[src/rtl/estimation_pkg.sv]
// Shared defaults and FSM encoding for the activity estimator.
package estimation_pkg;

  localparam int DEF_NUM_CH   = 4;
  localparam int DEF_CNT_W    = 16;
  localparam int DEF_WIN_LOG2 = 8;
  localparam int DEF_RECOV_CH = 3;

  typedef enum logic {
    ST_IDLE = 1'b0,
    ST_RUN  = 1'b1
  } est_state_e;

endpackage

[src/rtl/est_sat_counter.sv]
// Saturating event counter. o_value_incl is the count including this cycle's
// increment, so a window close can capture it without waiting a cycle.
module est_sat_counter
  import estimation_pkg::*;
#(
  parameter int CNT_W = DEF_CNT_W
) (
  input  logic             i_clk,
  input  logic             i_rst_n,
  input  logic             i_clear,
  input  logic             i_restart,
  input  logic             i_inc,
  output logic [CNT_W-1:0] o_value_incl
);

  localparam logic [CNT_W-1:0] CNT_MAX = '1;

  logic [CNT_W-1:0] r_count;
  logic [CNT_W-1:0] w_value_incl;

  assign w_value_incl = (i_inc && (r_count != CNT_MAX)) ? r_count + 1'b1 : r_count;
  assign o_value_incl = w_value_incl;

  // Restart drops the current value; the increment it would have taken has
  // already been handed out through o_value_incl.
  always_ff @(posedge i_clk or negedge i_rst_n) begin
    if (!i_rst_n) begin
      r_count <= '0;
    end else if (i_clear || i_restart) begin
      r_count <= '0;
    end else begin
      r_count <= w_value_incl;
    end
  end

endmodule

[src/rtl/activity_estimator.sv]
// Windowed event-activity counters with a held snapshot handshake and a
// longest-run tracker on the recovery channel.
module activity_estimator
  import estimation_pkg::*;
#(
  parameter int NUM_CH   = DEF_NUM_CH,
  parameter int CNT_W    = DEF_CNT_W,
  parameter int WIN_LOG2 = DEF_WIN_LOG2,
  parameter int RECOV_CH = DEF_RECOV_CH
) (
  input  logic                    clk,
  input  logic                    reset,
  input  logic                    enable,
  input  logic                    clear,
  input  logic [NUM_CH-1:0]       event_in,
  input  logic                    snap_ack,
  output logic                    snap_valid,
  output logic [NUM_CH*CNT_W-1:0] win_count,
  output logic [7:0]              win_seq,
  output logic [CNT_W-1:0]        max_run,
  output logic                    snap_overrun,
  output logic                    busy
);

  // Snapshot handshake: snap_valid rises the cycle after a window close and
  // holds win_count/win_seq stable until a cycle with snap_valid && snap_ack.
  // A close in that same cycle reloads the snapshot; a close without ack
  // leaves it untouched and sets the sticky snap_overrun.

  est_state_e              r_state;
  est_state_e              w_state_next;
  logic [WIN_LOG2-1:0]     r_wcnt;
  logic                    w_close;
  logic                    w_accept;
  logic [NUM_CH*CNT_W-1:0] w_totals;
  logic [CNT_W-1:0]        w_run_incl;
  logic                    w_recov_hit;
  logic [CNT_W-1:0]        r_max_run;
  logic                    r_snap_valid;
  logic [NUM_CH*CNT_W-1:0] r_win_count;
  logic [7:0]              r_win_seq;
  logic                    r_overrun;

  always_comb begin
    w_state_next = r_state;
    case (r_state)
      ST_IDLE: if (enable)  w_state_next = ST_RUN;
      ST_RUN:  if (!enable) w_state_next = ST_IDLE;
      default: w_state_next = ST_IDLE;
    endcase
    if (clear) w_state_next = ST_IDLE;
  end

  always_ff @(posedge clk or negedge reset) begin
    if (!reset) begin
      r_state <= ST_IDLE;
    end else begin
      r_state <= w_state_next;
    end
  end

  assign busy = (r_state == ST_RUN);

  // Every enabled cycle advances the window; disabled cycles hold it in place.
  always_ff @(posedge clk or negedge reset) begin
    if (!reset) begin
      r_wcnt <= '0;
    end else if (clear) begin
      r_wcnt <= '0;
    end else if (enable) begin
      r_wcnt <= r_wcnt + 1'b1;
    end
  end

  assign w_close  = enable && (&r_wcnt);
  assign w_accept = !r_snap_valid || snap_ack;

  for (genvar g = 0; g < NUM_CH; g++) begin : g_ch
    est_sat_counter #(.CNT_W(CNT_W)) u_live (
      .i_clk        (clk),
      .i_rst_n      (reset),
      .i_clear      (clear),
      .i_restart    (w_close),
      .i_inc        (enable & event_in[g]),
      .o_value_incl (w_totals[g*CNT_W +: CNT_W])
    );
  end

  assign w_recov_hit = enable & event_in[RECOV_CH];

  est_sat_counter #(.CNT_W(CNT_W)) u_run (
    .i_clk        (clk),
    .i_rst_n      (reset),
    .i_clear      (clear),
    .i_restart    (enable & ~event_in[RECOV_CH]),
    .i_inc        (w_recov_hit),
    .o_value_incl (w_run_incl)
  );

  // w_run_incl already counts the current high cycle and saturates.
  always_ff @(posedge clk or negedge reset) begin
    if (!reset) begin
      r_max_run <= '0;
    end else if (clear) begin
      r_max_run <= '0;
    end else if (w_recov_hit && (w_run_incl > r_max_run)) begin
      r_max_run <= w_run_incl;
    end
  end

  always_ff @(posedge clk or negedge reset) begin
    if (!reset) begin
      r_snap_valid <= 1'b0;
      r_win_count  <= '0;
      r_win_seq    <= '0;
      r_overrun    <= 1'b0;
    end else if (clear) begin
      r_snap_valid <= 1'b0;
      r_win_count  <= '0;
      r_win_seq    <= '0;
      r_overrun    <= 1'b0;
    end else if (w_close) begin
      if (w_accept) begin
        r_win_count  <= w_totals;
        r_win_seq    <= r_win_seq + 1'b1;
        r_snap_valid <= 1'b1;
      end else begin
        r_overrun <= 1'b1;
      end
    end else if (snap_ack) begin
      r_snap_valid <= 1'b0;
    end
  end

  assign snap_valid   = r_snap_valid;
  assign win_count    = r_win_count;
  assign win_seq      = r_win_seq;
  assign max_run      = r_max_run;
  assign snap_overrun = r_overrun;

endmodule

[config.mk]
export PLATFORM = ihp-sg13g2
export DESIGN_NAME = activity_estimator
export DESIGN_NICKNAME = d
export VERILOG_FILES = /design/src/rtl/estimation_pkg.sv /design/src/rtl/est_sat_counter.sv /design/src/rtl/activity_estimator.sv
export SDC_FILE = /design/constraint.sdc
export NUM_CORES = 1
export LEC_CHECK = 0
export ABC_AREA = 1
export ABC_CLOCK_PERIOD_IN_PS = 2400
export BUFFER_PORTS_ARGS = -buffer_cell sg13g2_buf_4
export CORE_ASPECT_RATIO = 0.8
export CORE_MARGIN = 35
export CORE_UTILIZATION = 40
export DETAILED_ROUTE_END_ITERATION = 10
export GPL_ROUTABILITY_DRIVEN = 0
export PLACE_DENSITY_LB_ADDON = 0.25
export SYNTH_ARGS = -nofsm -noshare
export SYNTH_HDL_FRONTEND = slang
export SYNTH_SLANG_ARGS = --single-unit
[constraint.sdc]
create_clock -name clk -period 2.4 [get_ports clk]
set_input_delay 0.24 -clock clk [delete_from_list [all_inputs] [get_ports clk]]
set_output_delay 0.24 -clock clk [all_outputs]
set_load 0.03 [all_outputs]
## After elaboration in Yosys (flattened, before gate mapping)

Cells that the tools add are included.

- Add/subtract/negate cells: 7
- Magnitude comparators: 1
- Equality and inequality tests: 7
- Mux-type cells: 29
- Bitwise logic cells: 6
- Reduce and logical (&&, ||, !) cells: 20

Operators by type and width:

| kind | count |
|---|---|
| 2-to-1 mux 16 bit | 12 |
| 2-to-1 mux 64 bit | 3 |
| adder 16 x 1 -> 16 bit, second input constant | 5 |
| != test 16 bit, second input constant | 5 |
| 2-to-1 mux 8 bit | 5 |
| adder 8 x 1 -> 8 bit, second input constant | 2 |
| > comparator 16 bit | 1 |
| 2-to-1 mux 1 bit | 9 |
| AND reduction 8 bit | 1 |
| nonzero test 2 bit | 4 |
| logical AND 1 bit | 7 |
| AND reduction 2 bit | 3 |
| bitwise AND 1 bit | 5 |
| logical OR 1 bit | 3 |
| != test 3 bit, second input constant | 1 |
| nonzero test 3 bit | 1 |
| != test 2 bit, second input constant | 1 |
| zero test 1 bit | 1 |
| inverter 1 bit | 1 |

- Register bits after elaboration: 179
- Input port bits: 9
- Output and inout bits: 91
- Word-level logic and storage cells: 82

## Logic depth before layout (Yosys ltp)

Gate-level depths: netlist of run 1.

- Depth in word-level cells: 7
- Gate-level depth with buffers: 24
- Depth with buffers taken out: 22

## Modules after synthesis

From an unflattened synthesis of run 1, not the netlist that was laid out.

- Cell total of the unflattened synthesis: 1091
- Area total of the unflattened synthesis: 16654.3 µm²

Modules (own cells, without submodules):

| module | instances | cells each | area each (µm²) | sequential area each (µm²) |
|---|---|---|---|---|
| activity_estimator | 1 | 551 | 8843.3 | 4849.9 |
| est_sat_counter | 5 | 108 | 1562.2 | 783.8 |

## Worst setup path after synthesis of run 1

No wires, ideal clock.

- Kind: input port to flip-flop
- Start: input enable
- End: register r_max_run[10], in the netlist max_run[10]
- Setup time: 120 ps
- Data arrival time: 1807 ps
- Data required time: 2280 ps
- Path slack: 473 ps
- Cell stages on the path: 20
- Path buffers: 4
- Path through: buf_8 > nand2_2 > inv_2 > nand4_1 > buf_4 > nor2_2 > nand2_2 > xor2_1 > xnor2_1 > nand2_1 > nor2_2 > nand2_2 > nor2_2 > nand3_1 > nand2_2 > buf_8 > nand2_2 > buf_8 > nand3_1 > nand2_2

- Word-level cells in the longest chain between the ends: 6
- Elaborated cells on any way between the ends: 8
- Classes of those cells: 1 x order compare; 3 x mux; 1 x bitwise; 3 x reduce/logical

Ends and longest elaborated chain:

| item | line | RTL |
|---|---|---|
| from (decl) | activity_estimator.sv:13 | `input logic enable,` |
| bitwise AND 1 bit (*) | activity_estimator.sv:89 | `assign w_recov_hit = enable & event_in[RECOV_CH];` |
| logical AND 1 bit | est_sat_counter.sv:21 | `assign w_value_incl = (i_inc && (r_count != CNT_MAX)) ? r_count + 1'b1 : r_count;` |
| 2-to-1 mux 16 bit | est_sat_counter.sv:21 |  |
| > comparator 16 bit | activity_estimator.sv:106 | `end else if (w_recov_hit && (w_run_incl > r_max_run)) begin` |
| logical AND 1 bit | activity_estimator.sv:106 |  |
| nonzero test 2 bit (no source line) | -- |  |
| to (signal assigned) | activity_estimator.sv:107 | `r_max_run <= w_run_incl;` |
| to (decl) | activity_estimator.sv:38 | `logic [CNT_W-1:0] r_max_run;` |

Mark *: on every way between the ends. The rest lies on a longest branch, timed or not. The select of a mux whose other input is x is not followed.
A chain may end at the register's enable or synchronous reset.

## Final worst setup path of run 1

- Start: register u_run.r_count[0]
- End: register r_max_run[9], in the netlist max_run[9]

- Word-level cells in the longest chain between the ends: 6
- Elaborated cells on any way between the ends: 9
- Classes of those cells: 1 x add/sub; 1 x order compare; 1 x eq/ne; 3 x mux; 3 x reduce/logical

Ends and longest elaborated chain:

| item | line | RTL |
|---|---|---|
| from (decl) | est_sat_counter.sv:18 | `logic [CNT_W-1:0] r_count;` |
| from (signal assigned) | est_sat_counter.sv:32 | `r_count <= w_value_incl;` |
| parallel branches: the longest is 2 deep, another holds adder 16 x 1 -> 16 bit | -- |  |
| 2-to-1 mux 16 bit (*) | est_sat_counter.sv:21 |  |
| > comparator 16 bit | activity_estimator.sv:106 |  |
| logical AND 1 bit | activity_estimator.sv:106 |  |
| nonzero test 2 bit (no source line) | -- |  |

Mark *: on every way between the ends. The select of a mux whose other input is x is not followed.

==> flow_summary.yaml, run 1 <==
sta:
  setup_viol: 0
  whs_ns: 0.118
  finalHoldViolations: 0
  clock.fmax_mhz: 468
  drv_fanout: 1
  report.final.slew_viol_count: 0
  period_share_pct: 89.0
  grt_setup_unrepaired: "no"
  maxSlewHeadroom_pct: 88.6
  worstMarginPinSlew_ns: 0.286
  skew_ns: 0.00667
  final.setup.tns_ns: 0
  finalCriticalPeriod_ns: 2.13
worst_setup_path:
  start_kind: "flip-flop"
  cp-end-kind: "flip-flop"
  crit_path_top_delay_cell: "dfrbpq_1"
  worstPathArrival_ns: 2.38
  critPathRequiredTime_ns: 2.65
  path_class: "flip-flop to flip-flop"
  cp-endpoint: "max_run[9]"
  rr_startpoint: "u_run.r_count[0]"
  cpMostUsedCell: "nand2_1"
  crit_start: "u_run.r_count[0]"
  cp_max_fo: 8
  r2r_end: "max_run[9]"
  cp_slowest_stage_delay_ns: 0.21
  path_cells: "nand2_1, nor2_1, nand2_2, nor2b_2, nand2_2, nand2_1, xor2_1, nand2_1, nand2_1, nor2_1, nand3_1, nand2_1, nand2_1, nand2_1, nand2_1, nand2_1, nand3_1, nand2_2, buf_1, nand3_1, nand2_2"
  reg2regPathDepth: 21
  r2r_slack_ns: 0.27
global_routing:
  grt_pass1_wl_um: 50000
  globalRouteTotalUtil_pct: 5.86
  antenna_found_initial: 0
  grt_pass1_vias: 7404
  grt.overflow.total: 0
  grt_max_degree: 17
status:
  outcome: "finished with violations"
  violations: "fanout limit"
floorplanning:
  ioPinCount: 100
  fp.dieW_um: 291
  row_count: 46
  core_area_um2: 38500
  start_util_pct: 40.8
  taps: 0
  die_h_um: 247
  die_area_um2: 72000
synth:
  synth_top_area_share_pct: 55.9
  synth_cell_type_count: 31
  syn_nets: 990
  synthTopCellsByCount: "dfrbpq_1 (179), nor2_1 (164), nand2_1 (104), inv_1 (97), nor3_1 (69)"
  synth_cells: 981
  yosysSeqAreaShare_pct: 55.9
  yosysTopAreaCell: "dfrbpq_1"
  synth_area_per_cell_um2: 16.0
  synth_area_leaders: "dfrbpq_1 (56%), nor2_1 (7.6%), nand2_1 (4.8%)"
  ys.flop_type: "dfrbpq_1"
  synth-seq-cells: 179
  syn_area_um2: 15700
  yosysWarnings: 1
  yosysMostFrequentCell: "dfrbpq_1"
clocking:
  cts_sinks: 179
  clk_path_buf_depth: 3
  cts_tree: "done"
  cts_resized: 0
  h-tree-depth: 5
  root_buffer: "buf_8"
  postCtsHoldBufs: 0
  insertion_delay_ns: 0.37
  numCtsBuffers: 49
  path_clk_slew_ns: 0.03
  postCtsSetupBuffers: 0
placement:
  dp_hpwl_um: 25300
  placed_area_um2: 17400
  portBuffers: 99
final_layout:
  antenna_cells: 0
  fin_util_pct: 49.3
  drive_above_1_share_pct: 16.4
  design_area_um2: 19000
  num-nets-final: 1186
  synthToLayoutAreaGrowth_pct: 21.0
drt:
  wire_per_inst_um: 26.8
  drcViolationCount: 0
  drtIter0Drc: 166
  routed_wl_um: 31900
  ant_nets: 0
  vias: 6917
  vias_per_cell: 5.82
  first_pass_iters: 4
job:
  maxCapViolations: 0
min_path:
  hold_path.class: "primary input to flip-flop"
power:
  vdd_drop_max_mv: 7.94
  power.density_nw_per_um2: 386
  report.power.total_w: 0.00733
  leakage_nw: 1330
-- stage by stage --
stage                     instances  setup WS [ns]
after floorplan                 981          0.473
after global placement         1126          0.161
after detailed placement       1126          0.160
after CTS                      1188          0.243
after global routing           1188         0.0312
final                          1188          0.265
-- how the worst min path moves through the flow --
stage | slack, ns | to | startpoint | cells after the start
after global placement | 0.28 | win_count[3] | win_count[3] | 2
after detailed placement | 0.29 | win_count[34] | win_count[34] | 2
after CTS | 0.1 | g_ch[0].u_live.r_count[2] | clear | 3
final | 0.12 | g_ch[0].u_live.r_count[2] | clear | 3
after global routing | 0.10 | g_ch[0].u_live.r_count[2] | clear | 3
after floorplan | 0.28 | r_wcnt[4] | r_wcnt[4] | 2
-- state kept, by name, summed over array words and instances (netlist names) --
signal / count
busy: 1
g_ch.u_live.r_count: 64
max_run: 16
r_wcnt: 8
snap_overrun: 1
snap_valid: 1
u_run.r_count: 16
win_count: 64
win_seq: 8
-- worst max-delay path: cells and delay by family (launching register included) --
family / cells / cell delay (ns)
flops: 1 / 0.21
simple gates: 19 / 1.45
buf+inv: 1 / 0.17
xor+xnor: 1 / 0.18
-- placed cells by master, fill, tap and decap left out, drive strengths merged --
master  netlist  routed
or2           2       2
nand3b        4       4
dfrbpq      179     179
o21ai        39      39
nand3        64      64
nor4          5       5
nand4        11      11
nor2        173     173
a21oi        50      50
xor2          4       4
nand2       126     126
xnor2         5       5
inv         100     113
mux2         29      29
a21o          1       1
a22oi         1       1
nor3         71      71
nand2b       22      22
and2         36      36
a221oi        1       1
and3          6       6
nor2b        11      11
buf          41     235
-- final cells by class --
class                      instances  area, um^2
clock buffer                      49        1500
fill                            2236       19500
clock inverter                    13        70.8
timing repair buffer             186        2100
multi-input combinational        661        5980
sequential                       179        8770
inverter                         100         550
-- logic make-up after synthesis --
| family | Yosys count | synth area share [%] |
|---|---|---|
| muxes | 29 | 3.35 |
| AOI/OAI and AO/OA | 92 | 5.39 |
| DFF | 179 | 55.9 |
| xor gates and xnor gates | 9 | 0.833 |
| buffers and inverters | 141 | 5.95 |
| and+or+nand+nor | 531 | 28.6 |
-- power by group --
part           switching (W)  internal (W)  total [W]
combinational       0.000177     0.0000945   0.000271
clock               0.000959       0.00199    0.00295
sequential         0.0000198       0.00409    0.00411
total                0.00116       0.00617    0.00733
-- routing by layer --
layer / GRT usage (%) / wire [um] / share of wire [%]
Metal5: 0 / 0 / 0
Metal4: 0 / 454 / 1.4
Metal3: 10.2 / 14900 / 47
Metal2: 13.5 / 16500 / 52
Note: power is estimated with default switching activity, not from simulation.
==> run 2, diff against run 1 <==
--- a/config.mk
+++ b/config.mk
@@ -10,7 +10,7 @@
 export BUFFER_PORTS_ARGS = -buffer_cell sg13g2_buf_4
 export CORE_ASPECT_RATIO = 0.8
 export CORE_MARGIN = 35
-export CORE_UTILIZATION = 40
+export CORE_UTILIZATION = 30
 export DETAILED_ROUTE_END_ITERATION = 10
 export GPL_ROUTABILITY_DRIVEN = 0
 export PLACE_DENSITY_LB_ADDON = 0.25
==> run 2 against run 1 <==
The run still ends with fanout limit unresolved. Count of clock-buffer cells in the layout unchanged. Sequential share of layout area shrank 0.062 points. Critical path depth decreased by 2. Non-clock buffer count grew 5. Total power rose by 0.12%. Routed wire length increased by 3.1%. Largest cell class unchanged. Largest power group unchanged.
==> flow_summary.yaml, run 2 (same netlist as run 1, synthesis figures left out) <==
final_layout:
  synthToLayoutAreaGrowth_pct: 21.1
  multi_input_area_um2: 5990
  drive_above_1_share_pct: 16.4
  mostFrequentLayoutCells: "dfrbpq_1 (179), nor2_1 (164), inv_1 (109)"
  antenna_cells: 0
  final_common_cell: "dfrbpq_1"
  fin_util_pct: 37.1
  num-nets-final: 1191
  area.sequential_um2: 8770
  fillCellCount: 3237
clocking:
  numCtsBuffers: 49
  root_buffer: "buf_8"
  cts_sinks: 179
  clk_path_buf_depth: 3
  insertion_delay_ns: 0.38
  cts_tree: "done"
  postCtsSetupBuffers: 0
  h-tree-depth: 5
  path_clk_slew_ns: 0.03
drt:
  ant_nets: 0
  routed_wl_um: 32900
  drtIter0Drc: 256
  drcViolationCount: 0
  wire_per_inst_um: 27.5
  first_pass_iters: 4
  wl_metal2_um: 16900
  vias_per_cell: 5.75
  vias: 6861
  wl_metal4_um: 303
  metal3WireLength_um: 15700
floorplanning:
  core_area_um2: 51200
  start_util_pct: 30.7
  row_count: 53
  fp.dieW_um: 326
  ioPinCount: 100
  die_area_um2: 89400
  taps: 0
  die_h_um: 275
sta:
  grt_setup_unrepaired: "no"
  whs_ns: 0.0373
  setup_viol: 0
  report.final.slew_viol_count: 0
  maxSlewHeadroom_pct: 90.3
  clock.fmax_mhz: 464
  finalCriticalPeriod_ns: 2.15
  skew_ns: 0.00638
  period_share_pct: 89.8
  final.setup.tns_ns: 0
  finalWorstSetupSlack_ns: 0.245
  finalHoldViolations: 0
  drv_fanout: 1
  worstMarginPinSlew_ns: 0.242
global_routing:
  grt_pass1_wl_um: 50600
  grt_pass1_vias: 7420
  grt_max_degree: 17
  grt.overflow.total: 0
  antenna_found_initial: 0
  globalRouteTotalUtil_pct: 4.85
job:
  maxCapViolations: 0
power:
  vdd_drop_max_mv: 4.20
  power.internal_w: 0.00617
  p_clk_share_pct: 40.4
  leakage_nw: 2120
  power.density_nw_per_um2: 386
  power.switching_w: 0.00116
  seqPwrFrac_pct: 55.9
  p_comb_share_pct: 3.7
  sw_frac_of_total_pct: 15.8
min_path:
  hold_path.class: "primary input to flip-flop"
  whs_path_depth: 2
  min-delay-start: "clear"
  whs_endpoint: "win_seq[1]"
status:
  outcome: "finished with violations"
  violations: "fanout limit"
placement:
  dp_hpwl_um: 26100
  portBuffers: 99
  place_ws_ns: 0.220
worst_setup_path:
  cpMostUsedCell: "nand2_2"
  path_class: "flip-flop to flip-flop"
  rr_startpoint: "u_run.r_count[6]"
  cp_max_fo: 8
  reg2regPathDepth: 19
  critPathRequiredTime_ns: 2.66
  r2r_end: "max_run[13]"
  worstPathArrival_ns: 2.41
  cp-end-kind: "flip-flop"
  start_kind: "flip-flop"
  r2r_slack_ns: 0.25
  crit_path_top_delay_cell: "dfrbpq_1"
  path_cells: "nand2_2, nor2_2, nand2_2, nor2b_2, nand2_2, nand2_1, nor2b_2, xnor2_1, or2_1, o21ai_1, nor2_1, nor2b_1, inv_1, nor2_2, a21oi_1, nand2_2, buf_1, nand3_1, nand2_2"
  cp_slowest_stage_delay_ns: 0.24
-- run 2: worst max-delay path by stage --
stage                                start       endpoint  slack [ns]  cells after the start
after floorplan                     enable    max_run[10]        0.47                     20
after global placement              enable    max_run[13]        0.25                     17
after detailed placement            enable    max_run[13]        0.22                     17
after CTS                        r_wcnt[2]  win_count[60]        0.22                     14
after global routing      u_run.r_count[2]    max_run[13]        0.01                     18
final                     u_run.r_count[6]    max_run[13]        0.25                     19
-- run 2: worst max-delay path: cells and delay by family (launching register included) --
kind / cells / cell delay, ns
AOI/OAI and AO/OA: 2 / 0.19
DFF: 1 / 0.24
xor gates and xnor gates: 1 / 0.19
and+or+nand+nor: 14 / 1.17
buffers and inverters: 2 / 0.24
-- run 2: cell type report --
class | instances | share of cell area [%]
clock buffers | 49 | 7.92
clock inverters | 13 | 0.372
inverters | 100 | 2.90
multi-input cells | 661 | 31.5
flip-flops and latches | 179 | 46.2
repair buffers | 191 | 11.1
-- run 2: power by group through the flow --
| stage | logic (W) | registers (W) | clock network, W |
|---|---|---|---|
| 6_report | 0.000270 | 0.00411 | 0.00296 |
| 5_1_grt | 0.000302 | 0.00411 | 0.00314 |
| 4_1_cts | 0.000279 | 0.00411 | 0.00301 |
| 3_5_place_dp | 0.000278 | 0.00414 | 0 |
| 3_3_place_gp | 0.000278 | 0.00414 | 0 |
| 2_1_floorplan | 0.000105 | 0.00417 | 0 |
-- run 2: what timing repair did --
action                     in CTS  in global routing
hold buffers                    0                  0
gates resized for setup         0                  3
setup endpoints to repair       0                 19
-- run 2: through the flow --
step / total power [W] / instance area (um^2) / std cells
floorplan: 0.00427 / 15700 / 981
global placement: 0.00442 / 17400 / 1131
detailed placement: 0.00442 / 17400 / 1131
CTS: 0.00739 / 19000 / 1193
global route: 0.00755 / 19000 / 1193
finish: 0.00734 / 19000 / 1193
-- run 2: metal layers --
metal | global-route usage, % | vias up | part of all wire [%]
Metal1 | - | 3735 | -
Metal2 | 11.0 | 3079 | 51
Metal3 | 8.55 | 47 | 48
Metal4 | 0.0698 | 0 | 0.92
Metal5 | 0 | - | 0
==> run 3, diff against run 2 <==
--- a/config.mk
+++ b/config.mk
@@ -10,7 +10,9 @@
 export BUFFER_PORTS_ARGS = -buffer_cell sg13g2_buf_4
 export CORE_ASPECT_RATIO = 0.8
 export CORE_MARGIN = 35
-export CORE_UTILIZATION = 30
+export CORE_UTILIZATION = 35
+export CTS_BUF_LIST = sg13g2_buf_2 sg13g2_buf_4 sg13g2_buf_8
+export CTS_CLUSTER_DIAMETER = 40
 export DETAILED_ROUTE_END_ITERATION = 10
 export GPL_ROUTABILITY_DRIVEN = 0
 export PLACE_DENSITY_LB_ADDON = 0.25
==> run 3 against run 2 <==
The flow still finishes with violations (fanout limit). Via count decreased by 1.2%. Critical path type unchanged. Critical endpoint is now max_run[12]. Hold slack better by 0.12 ns. Fmax shrank 0.32%. Sequential share of layout area increased by 0.89 points. Worst setup slack worse by 0.0070 ns.
==> flow_summary.yaml, run 3 (same netlist as run 1, synthesis figures left out) <==
worst_setup_path:
  start_kind: "flip-flop"
  cp_slowest_stage_delay_ns: 0.24
  cp-end-kind: "flip-flop"
  critPathRequiredTime_ns: 2.58
  cp_max_fo: 8
  path_cells: "nand2_2, nor2_1, nand2_2, nor2b_2, nand2_2, nand4_1, nor2_2, nand2_2, xor2_1, xnor2_1, nand2_1, nor2_2, nand2_2, nor2_2, nand3_1, nand2_2, buf_1, nand3_1, nand2_2"
  cpMostUsedCell: "nand2_2"
  path_class: "flip-flop to flip-flop"
  crit_path_top_delay_cell: "xor2_1"
  worstPathArrival_ns: 2.35
placement:
  portBuffers: 99
  dp_hpwl_um: 25100
drt:
  routed_wl_um: 31800
  wl_metal4_um: 231
  ant_nets: 0
  first_pass_iters: 4
  drcViolationCount: 0
  wl_metal2_um: 16200
  vias: 6776
  metal3WireLength_um: 15300
  vias_per_cell: 5.69
  wire_per_inst_um: 26.7
  drtIter0Drc: 195
status:
  outcome: "finished with violations"
  violations: "fanout limit"
final_layout:
  antenna_cells: 0
  num-nets-final: 1188
  drive_above_1_share_pct: 16.4
  mostFrequentLayoutCells: "dfrbpq_1 (179), nor2_1 (163), inv_1 (110)"
  area.sequential_um2: 8770
  final_common_cell: "dfrbpq_1"
  fillCellCount: 2707
  multi_input_area_um2: 5990
  synthToLayoutAreaGrowth_pct: 18.8
  fin_util_pct: 42.5
floorplanning:
  ioPinCount: 100
  row_count: 49
  die_area_um2: 79500
  taps: 0
  fp.dieW_um: 307
  die_h_um: 259
  core_area_um2: 43800
  start_util_pct: 35.8
global_routing:
  grt.overflow.total: 0
  grt_max_degree: 17
  antenna_found_initial: 0
  globalRouteTotalUtil_pct: 5.21
  grt_pass1_wl_um: 48900
  grt_pass1_vias: 7243
sta:
  clock.fmax_mhz: 463
  worstMarginPinSlew_ns: 0.293
  skew_ns: 0.00911
  maxSlewHeadroom_pct: 88.3
  drv_fanout: 1
  whs_ns: 0.156
  grt_setup_unrepaired: "no"
  setup_viol: 0
  report.final.slew_viol_count: 0
  finalCriticalPeriod_ns: 2.16
  finalHoldViolations: 0
  period_share_pct: 90.1
  final.setup.tns_ns: 0
min_path:
  hold_path.class: "primary input to asynchronous set/reset pin"
clocking:
  h-tree-depth: 5
  root_buffer: "buf_8"
  insertion_delay_ns: 0.31
  cts_sinks: 179
  numCtsBuffers: 49
  clk_path_buf_depth: 3
  path_clk_slew_ns: 0.03
  cts_tree: "done"
  postCtsHoldBufs: 0
  cts_resized: 0
  postCtsSetupBuffers: 0
power:
  power.density_nw_per_um2: 363
  leakage_nw: 1670
  vdd_drop_max_mv: 4.64
job:
  maxCapViolations: 0
-- run 3: cell types whose count changed in the layout (fill, tap and decap cells not counted), sizes merged --
cell,previous run,this run
buf,240,237
-- run 3: metrics by stage --
step	setup WS, ns	cell area (um^2)	std cells	total power (W)
floorplan	0.473	15700	981	0.00427
global placement	0.172	17400	1128	0.00442
detailed placement	0.136	17400	1128	0.00442
CTS	0.211	18600	1190	0.00681
global route	0.00880	18600	1190	0.00697
finish	0.238	18600	1190	0.00677
-- run 3: layout make-up --
cell class / instances / area share, %
multi-input cells: 661 / 32.1
repair buffers: 188 / 11.3
clock buffers: 49 / 6.20
flip-flops and latches: 179 / 47.0
inverters: 100 / 2.95
clock inverters: 13 / 0.380
-- run 3: power by group --
| part | internal (W) | switching [W] | total, W |
|---|---|---|---|
| sequential | 0.00409 | 0.0000187 | 0.00410 |
| clock | 0.00151 | 0.000880 | 0.00239 |
| combinational | 0.0000950 | 0.000175 | 0.000270 |
| total | 0.00569 | 0.00107 | 0.00677 |
-- run 3: critical path: cells and delay by family, from the launching register on --
| kind | cells | cell delay [ns] |
|---|---|---|
| simple gates | 16 | 1.26 |
| xor+xnor | 2 | 0.39 |
| flops | 1 | 0.22 |
| buf+inv | 1 | 0.17 |
-- run 3: path summary, 6_finish.rpt --
path                             startpoint       endpoint  slack (ns)  cells after the start
max in group asynchronous             reset  win_count[15]        1.52                      4
min in group clk                   snap_ack     snap_valid        0.19                      3
max                        u_run.r_count[4]    max_run[12]        0.24                     19
min                                   reset  win_count[30]        0.16                      1
min reg2reg                   win_count[27]  win_count[27]        0.29                      2
max reg2reg                u_run.r_count[4]    max_run[12]        0.24                     19
-- run 3: routing by layer --
layer | share of wire [%] | GRT usage, % | vias to the layer above
Metal4 | 0.73 | 0 | 0
Metal1 | - | - | 3716
Metal3 | 48 | 9.37 | 47
Metal2 | 51 | 11.7 | 3013
Metal5 | 0 | 0 | -
